`config.mk`:
```
export PLATFORM = asap7
export DESIGN_NAME = alu_entry_sequencer
export DESIGN_NICKNAME = d
export VERILOG_FILES = /design/src/rtl/alu_entry_sequencer.sv
export SDC_FILE = /design/constraint.sdc
export NUM_CORES = 1
export LEC_CHECK = 0
export BUFFER_PORTS_ARGS = -buffer_cell BUFx2_ASAP7_75t_R
export CAP_MARGIN = 10
export CORE_ASPECT_RATIO = 0.75
export CORE_MARGIN = 2.5
export CORE_UTILIZATION = 48
export CORNER = TC
export CTS_CLUSTER_SIZE = 30
export DETAILED_ROUTE_END_ITERATION = 8
export PLACE_DENSITY_LB_ADDON = 0.3
export SLEW_MARGIN = 25
export SYNTH_ARGS = -nofsm -noshare
export SYNTH_HDL_FRONTEND = slang
export SYNTH_SLANG_ARGS = --single-unit
export TNS_END_PERCENT = 1
```
`constraint.sdc`:
```
# times in ps, capacitances in fF
create_clock -name clk -period 230 [get_ports clk]
set_clock_uncertainty 5 [all_clocks]
set_input_delay 23 -clock clk [delete_from_list [all_inputs] [get_ports clk]]
set_output_delay 23 -clock clk [all_outputs]
set_load 3 [all_outputs]
```
`src/rtl/alu_entry_sequencer.sv`:
```
`timescale 1ns/1ps
// alu_entry_sequencer
// Operand/opcode entry controller for a 2-bit-opcode ALU. The user keys values on
// DataIn and confirms each with Enter (A -> B -> opcode). Undo steps back one stage.
// One cycle after the opcode is committed, the ALU Result/Status are captured and
// held for display until the next Enter or Undo.
//
// Ports
//   clk, reset     clock, asynchronous active-high reset
//   DataIn         entry value (operand, or opcode in DataIn[1:0])
//   Enter, Undo    debounced button levels; rising edges are the events
//   AluResult      ALU result (combinational from OperandA/OperandB/OpCode)
//   AluStatus      ALU status {N,C,Z,V}
//   OperandA/B     registered operands to the ALU
//   OpCode         registered opcode to the ALU (0 ADD, 1 SUB, 2 OR, 3 AND)
//   DisplayValue   combinational value for the 7-segment display
//   StatusOut      held {N,C,Z,V} of the last completed operation, 0 outside SHOW
//   CurrentState   FSM state encoding for LEDs
module alu_entry_sequencer #(
    parameter int unsigned WIDTH = 8
) (
    input  logic             clk,
    input  logic             reset,
    input  logic [WIDTH-1:0] DataIn,
    input  logic             Enter,
    input  logic             Undo,
    input  logic [WIDTH-1:0] AluResult,
    input  logic [3:0]       AluStatus,
    output logic [WIDTH-1:0] OperandA,
    output logic [WIDTH-1:0] OperandB,
    output logic [1:0]       OpCode,
    output logic [WIDTH-1:0] DisplayValue,
    output logic [3:0]       StatusOut,
    output logic [2:0]       CurrentState
);

    localparam int unsigned OP_W   = 2;
    localparam int unsigned STAT_W = 4;

    typedef enum logic [2:0] {
        WAIT_A  = 3'd0,
        WAIT_B  = 3'd1,
        WAIT_OP = 3'd2,
        CALC    = 3'd3,
        SHOW    = 3'd4
    } state_t;

    state_t              state, state_next;
    logic                enter_q, undo_q;
    logic [WIDTH-1:0]    opa_q, opa_next;
    logic [WIDTH-1:0]    opb_q, opb_next;
    logic [OP_W-1:0]     opc_q, opc_next;
    logic [WIDTH-1:0]    result_q, result_next;
    logic [STAT_W-1:0]   status_q, status_next;
    logic                enter_ev, undo_ev;

    // Rising-edge detection; history resets high so a button held through reset never fires
    assign enter_ev = Enter & ~enter_q;
    assign undo_ev  = Undo  & ~undo_q;

    // State, history and datapath registers
    always_ff @(posedge clk or posedge reset) begin
        if (reset) begin
            state    <= WAIT_A;
            enter_q  <= 1'b1;
            undo_q   <= 1'b1;
            opa_q    <= '0;
            opb_q    <= '0;
            opc_q    <= '0;
            result_q <= '0;
            status_q <= '0;
        end else begin
            state    <= state_next;
            enter_q  <= Enter;
            undo_q   <= Undo;
            opa_q    <= opa_next;
            opb_q    <= opb_next;
            opc_q    <= opc_next;
            result_q <= result_next;
            status_q <= status_next;
        end
    end

    // Next-state and register-update logic; Undo takes priority over Enter
    always_comb begin
        state_next  = state;
        opa_next    = opa_q;
        opb_next    = opb_q;
        opc_next    = opc_q;
        result_next = result_q;
        status_next = status_q;
        case (state)
            WAIT_A: begin
                if (!undo_ev && enter_ev) begin
                    opa_next   = DataIn;
                    state_next = WAIT_B;
                end
            end
            WAIT_B: begin
                if (undo_ev) begin
                    state_next = WAIT_A;
                end else if (enter_ev) begin
                    opb_next   = DataIn;
                    state_next = WAIT_OP;
                end
            end
            WAIT_OP: begin
                if (undo_ev) begin
                    state_next = WAIT_B;
                end else if (enter_ev) begin
                    opc_next   = DataIn[OP_W-1:0];
                    state_next = CALC;
                end
            end
            CALC: begin
                // ALU inputs have settled for a full cycle; button events here are dropped
                result_next = AluResult;
                status_next = AluStatus;
                state_next  = SHOW;
            end
            SHOW: begin
                if (undo_ev) begin
                    status_next = '0;
                    state_next  = WAIT_OP;
                end else if (enter_ev) begin
                    status_next = '0;
                    state_next  = WAIT_A;
                end
            end
            default: begin
                state_next = WAIT_A;
            end
        endcase
    end

    // Display source selection per state
    always_comb begin
        DisplayValue = '0;
        case (state)
            WAIT_A, WAIT_B: DisplayValue = DataIn;
            WAIT_OP:        DisplayValue = {{(WIDTH-OP_W){1'b0}}, DataIn[OP_W-1:0]};
            CALC:           DisplayValue = AluResult;
            SHOW:           DisplayValue = result_q;
            default:        DisplayValue = '0;
        endcase
    end

    assign OperandA     = opa_q;
    assign OperandB     = opb_q;
    assign OpCode       = opc_q;
    assign StatusOut    = status_q;
    assign CurrentState = state;

endmodule
```
# After elaboration in Yosys (flattened, before gate mapping)
# Cells that the tools add are included.
[op_classes]
eq_ne = 8
n_bitwise = 5
n_mux = 12
reduce_logical = 10
[ops]
columns = ["op", "n"]
rows = [
  ["8-bit one-hot mux with 4 select lines", 1],
  ["3-bit 2-to-1 mux", 7],
  ["3-bit one-hot mux with 5 select lines", 1],
  ["3-bit inequality test, second input constant", 3],
  ["4-bit 2-to-1 mux", 2],
  ["4-bit one-hot mux with 2 select lines", 1],
  ["3-bit by 2-bit equality test with 1-bit output, second input constant", 2],
  ["3-bit AND reduction", 2],
  ["2-bit AND reduction", 2],
  ["4-bit AND reduction", 1],
  ["3-bit by 1-bit equality test with 1-bit output, second input constant", 1],
  ["3-bit equality test, second input constant", 1],
  ["3-bit logical NOT", 1],
  ["1-bit NOT", 3],
  ["1-bit bitwise AND", 2],
  ["2-bit inequality test, second input constant", 1],
  ["2-bit nonzero test", 1],
  ["2-bit OR reduction", 1],
  ["1-bit logical AND", 1],
  ["1-bit logical NOT", 1],
]
[totals]
inputBits = 24
ff_bits = 35

# Logic depth before layout (Yosys ltp)
# Gate-level depths: netlist of run 1.
[depth]
word_depth = 6
depth_mapped = 7

# Worst setup path after synthesis of run 1
# No wires, ideal clock.
[synth_timing]
path_kind = "reg-to-reg"
start = "register state[0], in the netlist CurrentState[0]"
end = "register opa_q[0], in the netlist OperandA[0]"
arrival_time_ps = 213.1
stages_incl_launch_ff = 7
synth_period_minus_slack_ps = 236.9
setup_slack_ps = -6.9
required_ps = 206.2
setup_ps = 18.8
n_path_buf = 2
cell_sequence = "DFFASRHQNx1 > INVx2 > OR4x1 > BUFx6f > BUFx12f > NAND2x1 > OA21x2"
[synth_via]
elab_chain_len = 2
[synth_lines]
columns = ["element", "line_no", "source"]
rows = [
  ["start: declaration", "48", "state_t state, state_next;"],
  ["start signal: assignment", "73", "state <= state_next;"],
  ["3-bit logical NOT", "92", "case (state)"],
  ["2-bit AND reduction (no line)", "n/a", ""],
  ["end signal: assignment", "76", "opa_q <= opa_next;"],
  ["end: declaration", "50", "logic [WIDTH-1:0] opa_q, opa_next;"],
]
# Every way passes these cells.
# A chain may end at the register's enable or synchronous reset.

# Final worst setup path of run 1
[layout_timing]
start = "register state[0], in the netlist CurrentState[0]"
end = "output DisplayValue[5]"
[layout_via]
elab_chain_len = 3
word_cells_on_any_way = 7
classes_between = "eq/ne (4); mux (1); reduce/logical (2)"
[layout_lines]
columns = ["element", "line_no", "source"]
rows = [
  ["3-bit by 1-bit equality test with 1-bit output or 3-bit logical NOT (tied branches)", "139", "case (state)"],
  ["2-bit OR reduction", "139", ""],
  ["8-bit one-hot mux with 4 select lines *", "139", ""],
  ["end: declaration", "32", "output logic [WIDTH-1:0] DisplayValue,"],
]
# Every way passes the cells marked *; elsewhere a longest branch is shown, timed or not.

==> impl_metrics.tcl, run 1 <==
set metrics [dict create \
    outcome "complete, but fails checks" \
    violations "negative setup slack" \
    worst_hold_path.endpoint "OperandA[7]" \
    antenna_left 0 \
    cp_common_cell "BUFx3" \
    crit_type "flip-flop to primary output" \
    period_needed_ps 274 \
    gp_routability_congestion 0.534 \
    die_w_um 13.5 \
    yosysTopAreaCell "DFFASRHQNx1" \
    power_density_nw_per_um2 28800 \
    hold_violations 0 \
    fin_area_um2 38.0 \
    n_antenna_cell 0 \
    post_synth.cell_area_avg_um2 0.146 \
    rsz0062_at_grt "true" \
    total_power_mw 1.09 \
    reg2reg_to "OperandA[3]" \
    core_area_um2 50.0 \
    num_rows 22 \
    yosysSeqAreaShare 0.513 \
    yosysUniqueCellTypes 24 \
    yosysWarnings 1 \
    cpPeakStageDelay_ps 79 \
    cp_max_fo 7 \
    grt_pass1_vias 2051 \
    r2r_cells 7 \
    drive_gt1_frac 0.536 \
    cp_cell_sequence "BUFx3 > BUFx3 > AO32x1 > BUFx3" \
    seq_power_share 0.318 \
    worstSetupPathDepth 4 \
    clock_path_buffers 2 \
    dr_wl_m4_um 123 \
    post-route-util 0.759 \
    setup_ws_ps -43.8 \
    cts.clk_slew.worst_paths_ps 32 \
    num_vias 2258 \
    cp_top_family "buffers and inverters" \
    grt_pass1_wl_mm 1.06 \
    critical_path_arrival_ps 246 \
    setup_viol 41 \
    post_drt_wl_per_cell_um 1.95 \
    dp_hpwl_um 521 \
    relSlewSlack 0.657 \
    pwr-share-clk 0.104 \
    finalCritPeriodShare 1.19 \
    crit_path_start_kind "flip-flop" \
    syn2layout_area_growth_pct 47.0 \
    cts_root_buf "BUFx2" \
    fp.dieH_um 11.4 \
    tns_ps -1063 \
    tightest_slew_ps 110 \
    p_comb_frac 0.579 \
    cp_slowest_cell "DFFASRHQNx1" \
    path_buf_inv 3 \
    synth_top_area_share 0.513 \
    htree_levels 2 \
    die_area_um2 153 \
    power_switching_mw 0.405 \
    tritoncts "done" \
    portBuffers 56 \
    fin_nets 344 \
    maxCapViolations 0 \
    wl_m2_um 223 \
    final_cell_mix "82 x BUFx2, 35 x DFFASRHQNx1, 35 x TIEHIx1" \
    p_int_mw 0.688 \
    synth_area_leaders "DFFASRHQNx1 51%, OA21x2 11%, AO22x1 6.1%" \
    fillers 254 \
    max_freq_mhz 3650 \
    drt_iter0_markers 46 \
    synthCells 177 \
    ios 57 \
    drv_slew 0 \
    grt_overflow_total 0 \
    p_leak_nw 29.8 \
    wl_um 711 \
    grt_max_degree 36 \
    numCtsBuffers 5 \
    clock-sinks 35 \
    ir_drop_v 0.0102 \
    switching_share 0.371 \
    worstHoldPathCells 3 \
    r2r_setup_slack_ps -34 \
    clock_latency_ps 52 \
    post_dp_cell_area_um2 33.4 \
    multi_input_area_um2 10.3 \
    syn_area_um2 25.9 \
    critPathRequiredTime_ps 202 \
    ff_latch_area_um2 13.3 \
    dr.pass1.iters 4 \
    hold_class "primary input to flip-flop" \
    dr_wl_m3_um 312 \
    holdCritStartpoint "DataIn[7]" \
    drc_errors 0 \
    via_per_inst 6.19 \
    start_util 0.517 \
    hold_ws_ps 4.85 \
    r2r-start "CurrentState[0]" \
    final_common_cell "BUFx2" \
    endpoint_kind "primary output" \
    ys_seq_elements 35 \
    grt_usage 0.0554 \
]
-- synthesized netlist by cell type --
cell type    count
AND2x2           2
AND3x1           7
AO21x1           7
AO22x1          12
AO32x1           6
AOI211x1         1
AOI22x1          1
BUFx12f          1
BUFx2            3
BUFx3            2
BUFx6f           2
DFFASRHQNx1     35
INVx1           32
INVx2            3
NAND2x1         11
NAND2x2          1
NOR2x1           1
NOR3x1           1
OA21x2          27
OR2x2           16
OR3x1            1
OR4x1            3
OR5x1            1
TIEHIx1          1
-- through the flow --
| step | setup WS (ps) | std cells |
|---|---|---|
| 3_5_place_dp | -6.27 | 319 |
| 3_3_place_gp | -2.95 | 319 |
| 2_1_floorplan | -6.87 | 211 |
| 4_1_cts | -42.4 | 357 |
| 5_1_grt | -50.5 | 365 |
| 6_report | -43.8 | 365 |
-- routing by layer --
metal,vias to the layer above,global-route usage,part of all wire
M1,835,-,-
M5,0,0.0264,0.073
M6,0,0,0
M4,41,0.0355,0.17
M2,1173,0.112,0.31
M7,-,0,0
M3,209,0.100,0.44
-- how the worst max path moves through the flow --
stage | start | to | slack, ps
6_report | CurrentState[0] | DisplayValue[5] | -44
3_3_place_gp | CurrentState[0] | DisplayValue[6] | -3
3_5_place_dp | CurrentState[0] | DisplayValue[5] | -6
5_1_grt | CurrentState[0] | DisplayValue[6] | -51
4_1_cts | CurrentState[1] | DisplayValue[5] | -42
2_1_floorplan | CurrentState[0] | OperandA[0] | -7
-- state kept, by name, indices dropped and copies added, names as in the netlist --
name,flops
StatusOut,4
result_q,8
OperandA,8
OpCode,2
undo_q,1
CurrentState,3
OperandB,8
enter_q,1
-- repair_timing --
| item | CTS | global route |
|---|---|---|
| endpoints found under the hold margin | 29 | 6 |
| setup buffers | 5 | 2 |
| endpoints found under the setup margin | 37 | 42 |
| hold buffers | 25 | 6 |
| gates resized for setup | 22 | 10 |
| pin swaps | 14 | 13 |
-- layout make-up --
type / count / share of cell area
Multi-Input combinational cell: 98 / 0.271
Timing Repair Buffer: 110 / 0.243
Inverter: 35 / 0.0430
Tie cell: 35 / 0.0403
Clock buffer: 8 / 0.0207
Sequential cell: 35 / 0.349
Tap cell: 44 / 0.0338
-- worst reg2reg max path: cells and delay by family (launching register included) --
family | cells | stage delay, ps
compound gates | 1 | 24
flops | 1 | 77
buf+inv | 4 | 89
simple gates | 2 | 54
-- power by group through the flow --
stage	Clock [mW]	Combinational (mW)	Sequential, mW
global placement	0	0.551	0.356
detailed placement	0	0.556	0.358
finish	0.113	0.632	0.347
global route	0.119	0.661	0.352
floorplan	0	0.390	0.352
CTS	0.113	0.612	0.348
-- kinds of logic (layout without fill, tap and decap cells) --
family / Yosys count / in the layout / synth area share
AOI/OAI and AO/OA: 54 / 54 / 0.231
buffers and inverters: 43 / 153 / 0.0976
DFF: 35 / 35 / 0.513
other: 1 / 35 / 0.00169
and+or+nand+nor: 44 / 44 / 0.157
(Power assumes the default switching activity.)
==> run 2: changes to the inputs <==
--- a/config.mk
+++ b/config.mk
@@ -13,6 +13,7 @@
 export CORNER = TC
 export CTS_CLUSTER_SIZE = 30
 export DETAILED_ROUTE_END_ITERATION = 8
+export MAX_ROUTING_LAYER = M5
 export PLACE_DENSITY_LB_ADDON = 0.3
 export SLEW_MARGIN = 25
 export SYNTH_ARGS = -nofsm -noshare
==> run 2 against run 1 <==
The run still ends with negative setup slack unresolved. Largest power group unchanged. Combinational power shrank 2%. Via count shrank 1.6%. Sequential power is essentially flat. Worst setup slack better by 1.4 ps.
==> impl_metrics.tcl, run 2 (synthesis gave the netlist of run 1 again) <==
set metrics [dict create \
    fillers 277 \
    power_switching_mw 0.402 \
    hold_violations 0 \
    dr.pass1.iters 3 \
    drive_gt1_frac 0.528 \
    power_density_nw_per_um2 28800 \
    outcome "complete, but fails checks" \
    via_per_inst 6.14 \
    num_vias 2222 \
    die_area_um2 153 \
    r2r-start "CurrentState[2]" \
    final_cell_mix "79 x BUFx2, 35 x DFFASRHQNx1, 35 x TIEHIx1" \
    max_freq_mhz 3670 \
    violations "negative setup slack" \
    endpoint_kind "primary output" \
    p_comb_frac 0.574 \
    wl_m2_um 219 \
    seq_power_share 0.321 \
    grt_max_degree 36 \
    grt_pass1_vias 1993 \
    crit_type "flip-flop to primary output" \
    tightest_slew_ps 115 \
    setup_viol 43 \
    post_drt_wl_per_cell_um 1.93 \
    rsz0062_at_grt "true" \
    fp.dieH_um 11.4 \
    m4_usage 0.0386 \
    grt_util_m3 0.0984 \
    p_leak_nw 29.3 \
    hold_class "primary input to flip-flop" \
    syn2layout_area_growth_pct 45.8 \
    finalCritPeriodShare 1.18 \
    drc_errors 0 \
    switching_share 0.371 \
    maxCapViolations 0 \
    htree_levels 2 \
    clock_latency_ps 52 \
    drt_iter0_markers 60 \
    start_util 0.517 \
    top_usage_layer "M2" \
    clock-sinks 35 \
    post-route-util 0.753 \
    grt_pass1_wl_mm 1.06 \
    cp_max_fo 7 \
    drv_slew 0 \
    relSlewSlack 0.640 \
    ir_drop_v 0.0111 \
    n_antenna_cell 0 \
    dp_hpwl_um 526 \
    wl_um 698 \
    period_needed_ps 272 \
    pwr-share-clk 0.105 \
    die_w_um 13.5 \
    dr_wl_m3_um 309 \
    grt_overflow_total 0 \
    crit_path_start_kind "flip-flop" \
    antenna_left 0 \
    p_int_mw 0.683 \
    ios 57 \
    grtUsagem2 0.115 \
    portBuffers 56 \
    total_power_mw 1.08 \
    final_common_cell "BUFx2" \
    gp_routability_congestion 0.599 \
    critical_path_arrival_ps 244 \
    setup_ws_ps -42.5 \
    core_area_um2 50.0 \
    dr_wl_m4_um 130 \
    fin_nets 341 \
    holdCritStartpoint "AluResult[5]" \
    numCtsBuffers 5 \
    tritoncts "done" \
    grt_usage 0.0716 \
    crit_start "CurrentState[1]" \
    cts_root_buf "BUFx2" \
    cts.clk_slew.worst_paths_ps 34 \
    num_rows 22 \
    clock_path_buffers 2 \
    critPathRequiredTime_ps 202 \
]
[run 2: cell count changes in the layout (fill, tap and decap cells not counted)]
cell    previous run  this run
AO22x1            10        11
AO22x2             2         1
BUFx2             82        79
BUFx3             22        21
BUFx4f             0         3
BUFx6f            12        10
INVx2              2         4
INVx3              1         0
INVx4              1         0
[run 2: cell type report]
class / count / area (um^2) / share of cell area
timing repair buffer: 107 / 8.97 / 0.238
tie: 35 / 1.53 / 0.0406
tap: 44 / 1.28 / 0.0340
sequential: 35 / 13.3 / 0.352
clock buffer: 8 / 0.787 / 0.0209
inverter: 35 / 1.59 / 0.0422
multi-input combinational: 98 / 10.3 / 0.272
[run 2: worst max-delay path, stage by stage (launching register included)]
cell,delay (ps)
DFFASRHQNx1,66
BUFx6f,26
BUFx6f,20
AO22x1,25
AO32x1,31
BUFx3,23
[run 2: power by group through the flow]
stage | Combinational [mW] | Clock [mW] | Sequential, mW
floorplan | 0.390 | 0 | 0.352
global placement | 0.551 | 0 | 0.356
detailed placement | 0.556 | 0 | 0.359
CTS | 0.609 | 0.113 | 0.348
global route | 0.652 | 0.118 | 0.354
finish | 0.622 | 0.114 | 0.348
[run 2: stage by stage]
| stage | std cells | worst slack, ps | setup TNS, ps | area, um^2 | hold WS [ps] |
|---|---|---|---|---|---|
| global placement | 319 | -2.93 | -28.9 | 33.4 | 26.7 |
| global route | 362 | -48.3 | -1237 | 37.7 | 0.673 |
| floorplan | 211 | -6.87 | -13.7 | 27.3 | 7.62 |
| CTS | 355 | -42.1 | -696 | 37.0 | 0.575 |
| detailed placement | 319 | -8.01 | -114 | 33.4 | 26.7 |
| finish | 362 | -42.5 | -1037 | 37.7 | 1.85 |
[run 2: path summary, 6_finish.rpt]
check,end,slack (ps),depth (start not counted)
setup / recovery,DisplayValue[3],-42,5
hold / removal,result_q[5],2,3
setup reg to reg,result_q[5],-29,6
hold reg to reg,OpCode[1],64,2
max in group asynchronous,undo_q,153,4
min in group asynchronous,result_q[0],11,4
[run 2: layer usage]
metal	vias to the layer above	part of all wire
M4	37	0.19
M6	0	0
M2	1164	0.31
M1	829	-
M3	192	0.44
M7	-	0
M5	0	0.054
[run 2: what timing repair did]
item / CTS / global route
setup buffers: 4 / 3
gates resized for setup: 22 / 4
setup endpoints to repair: 30 / 42
hold buffers: 24 / 4
endpoints found under the hold margin: 28 / 4
pin swaps: 9 / 10
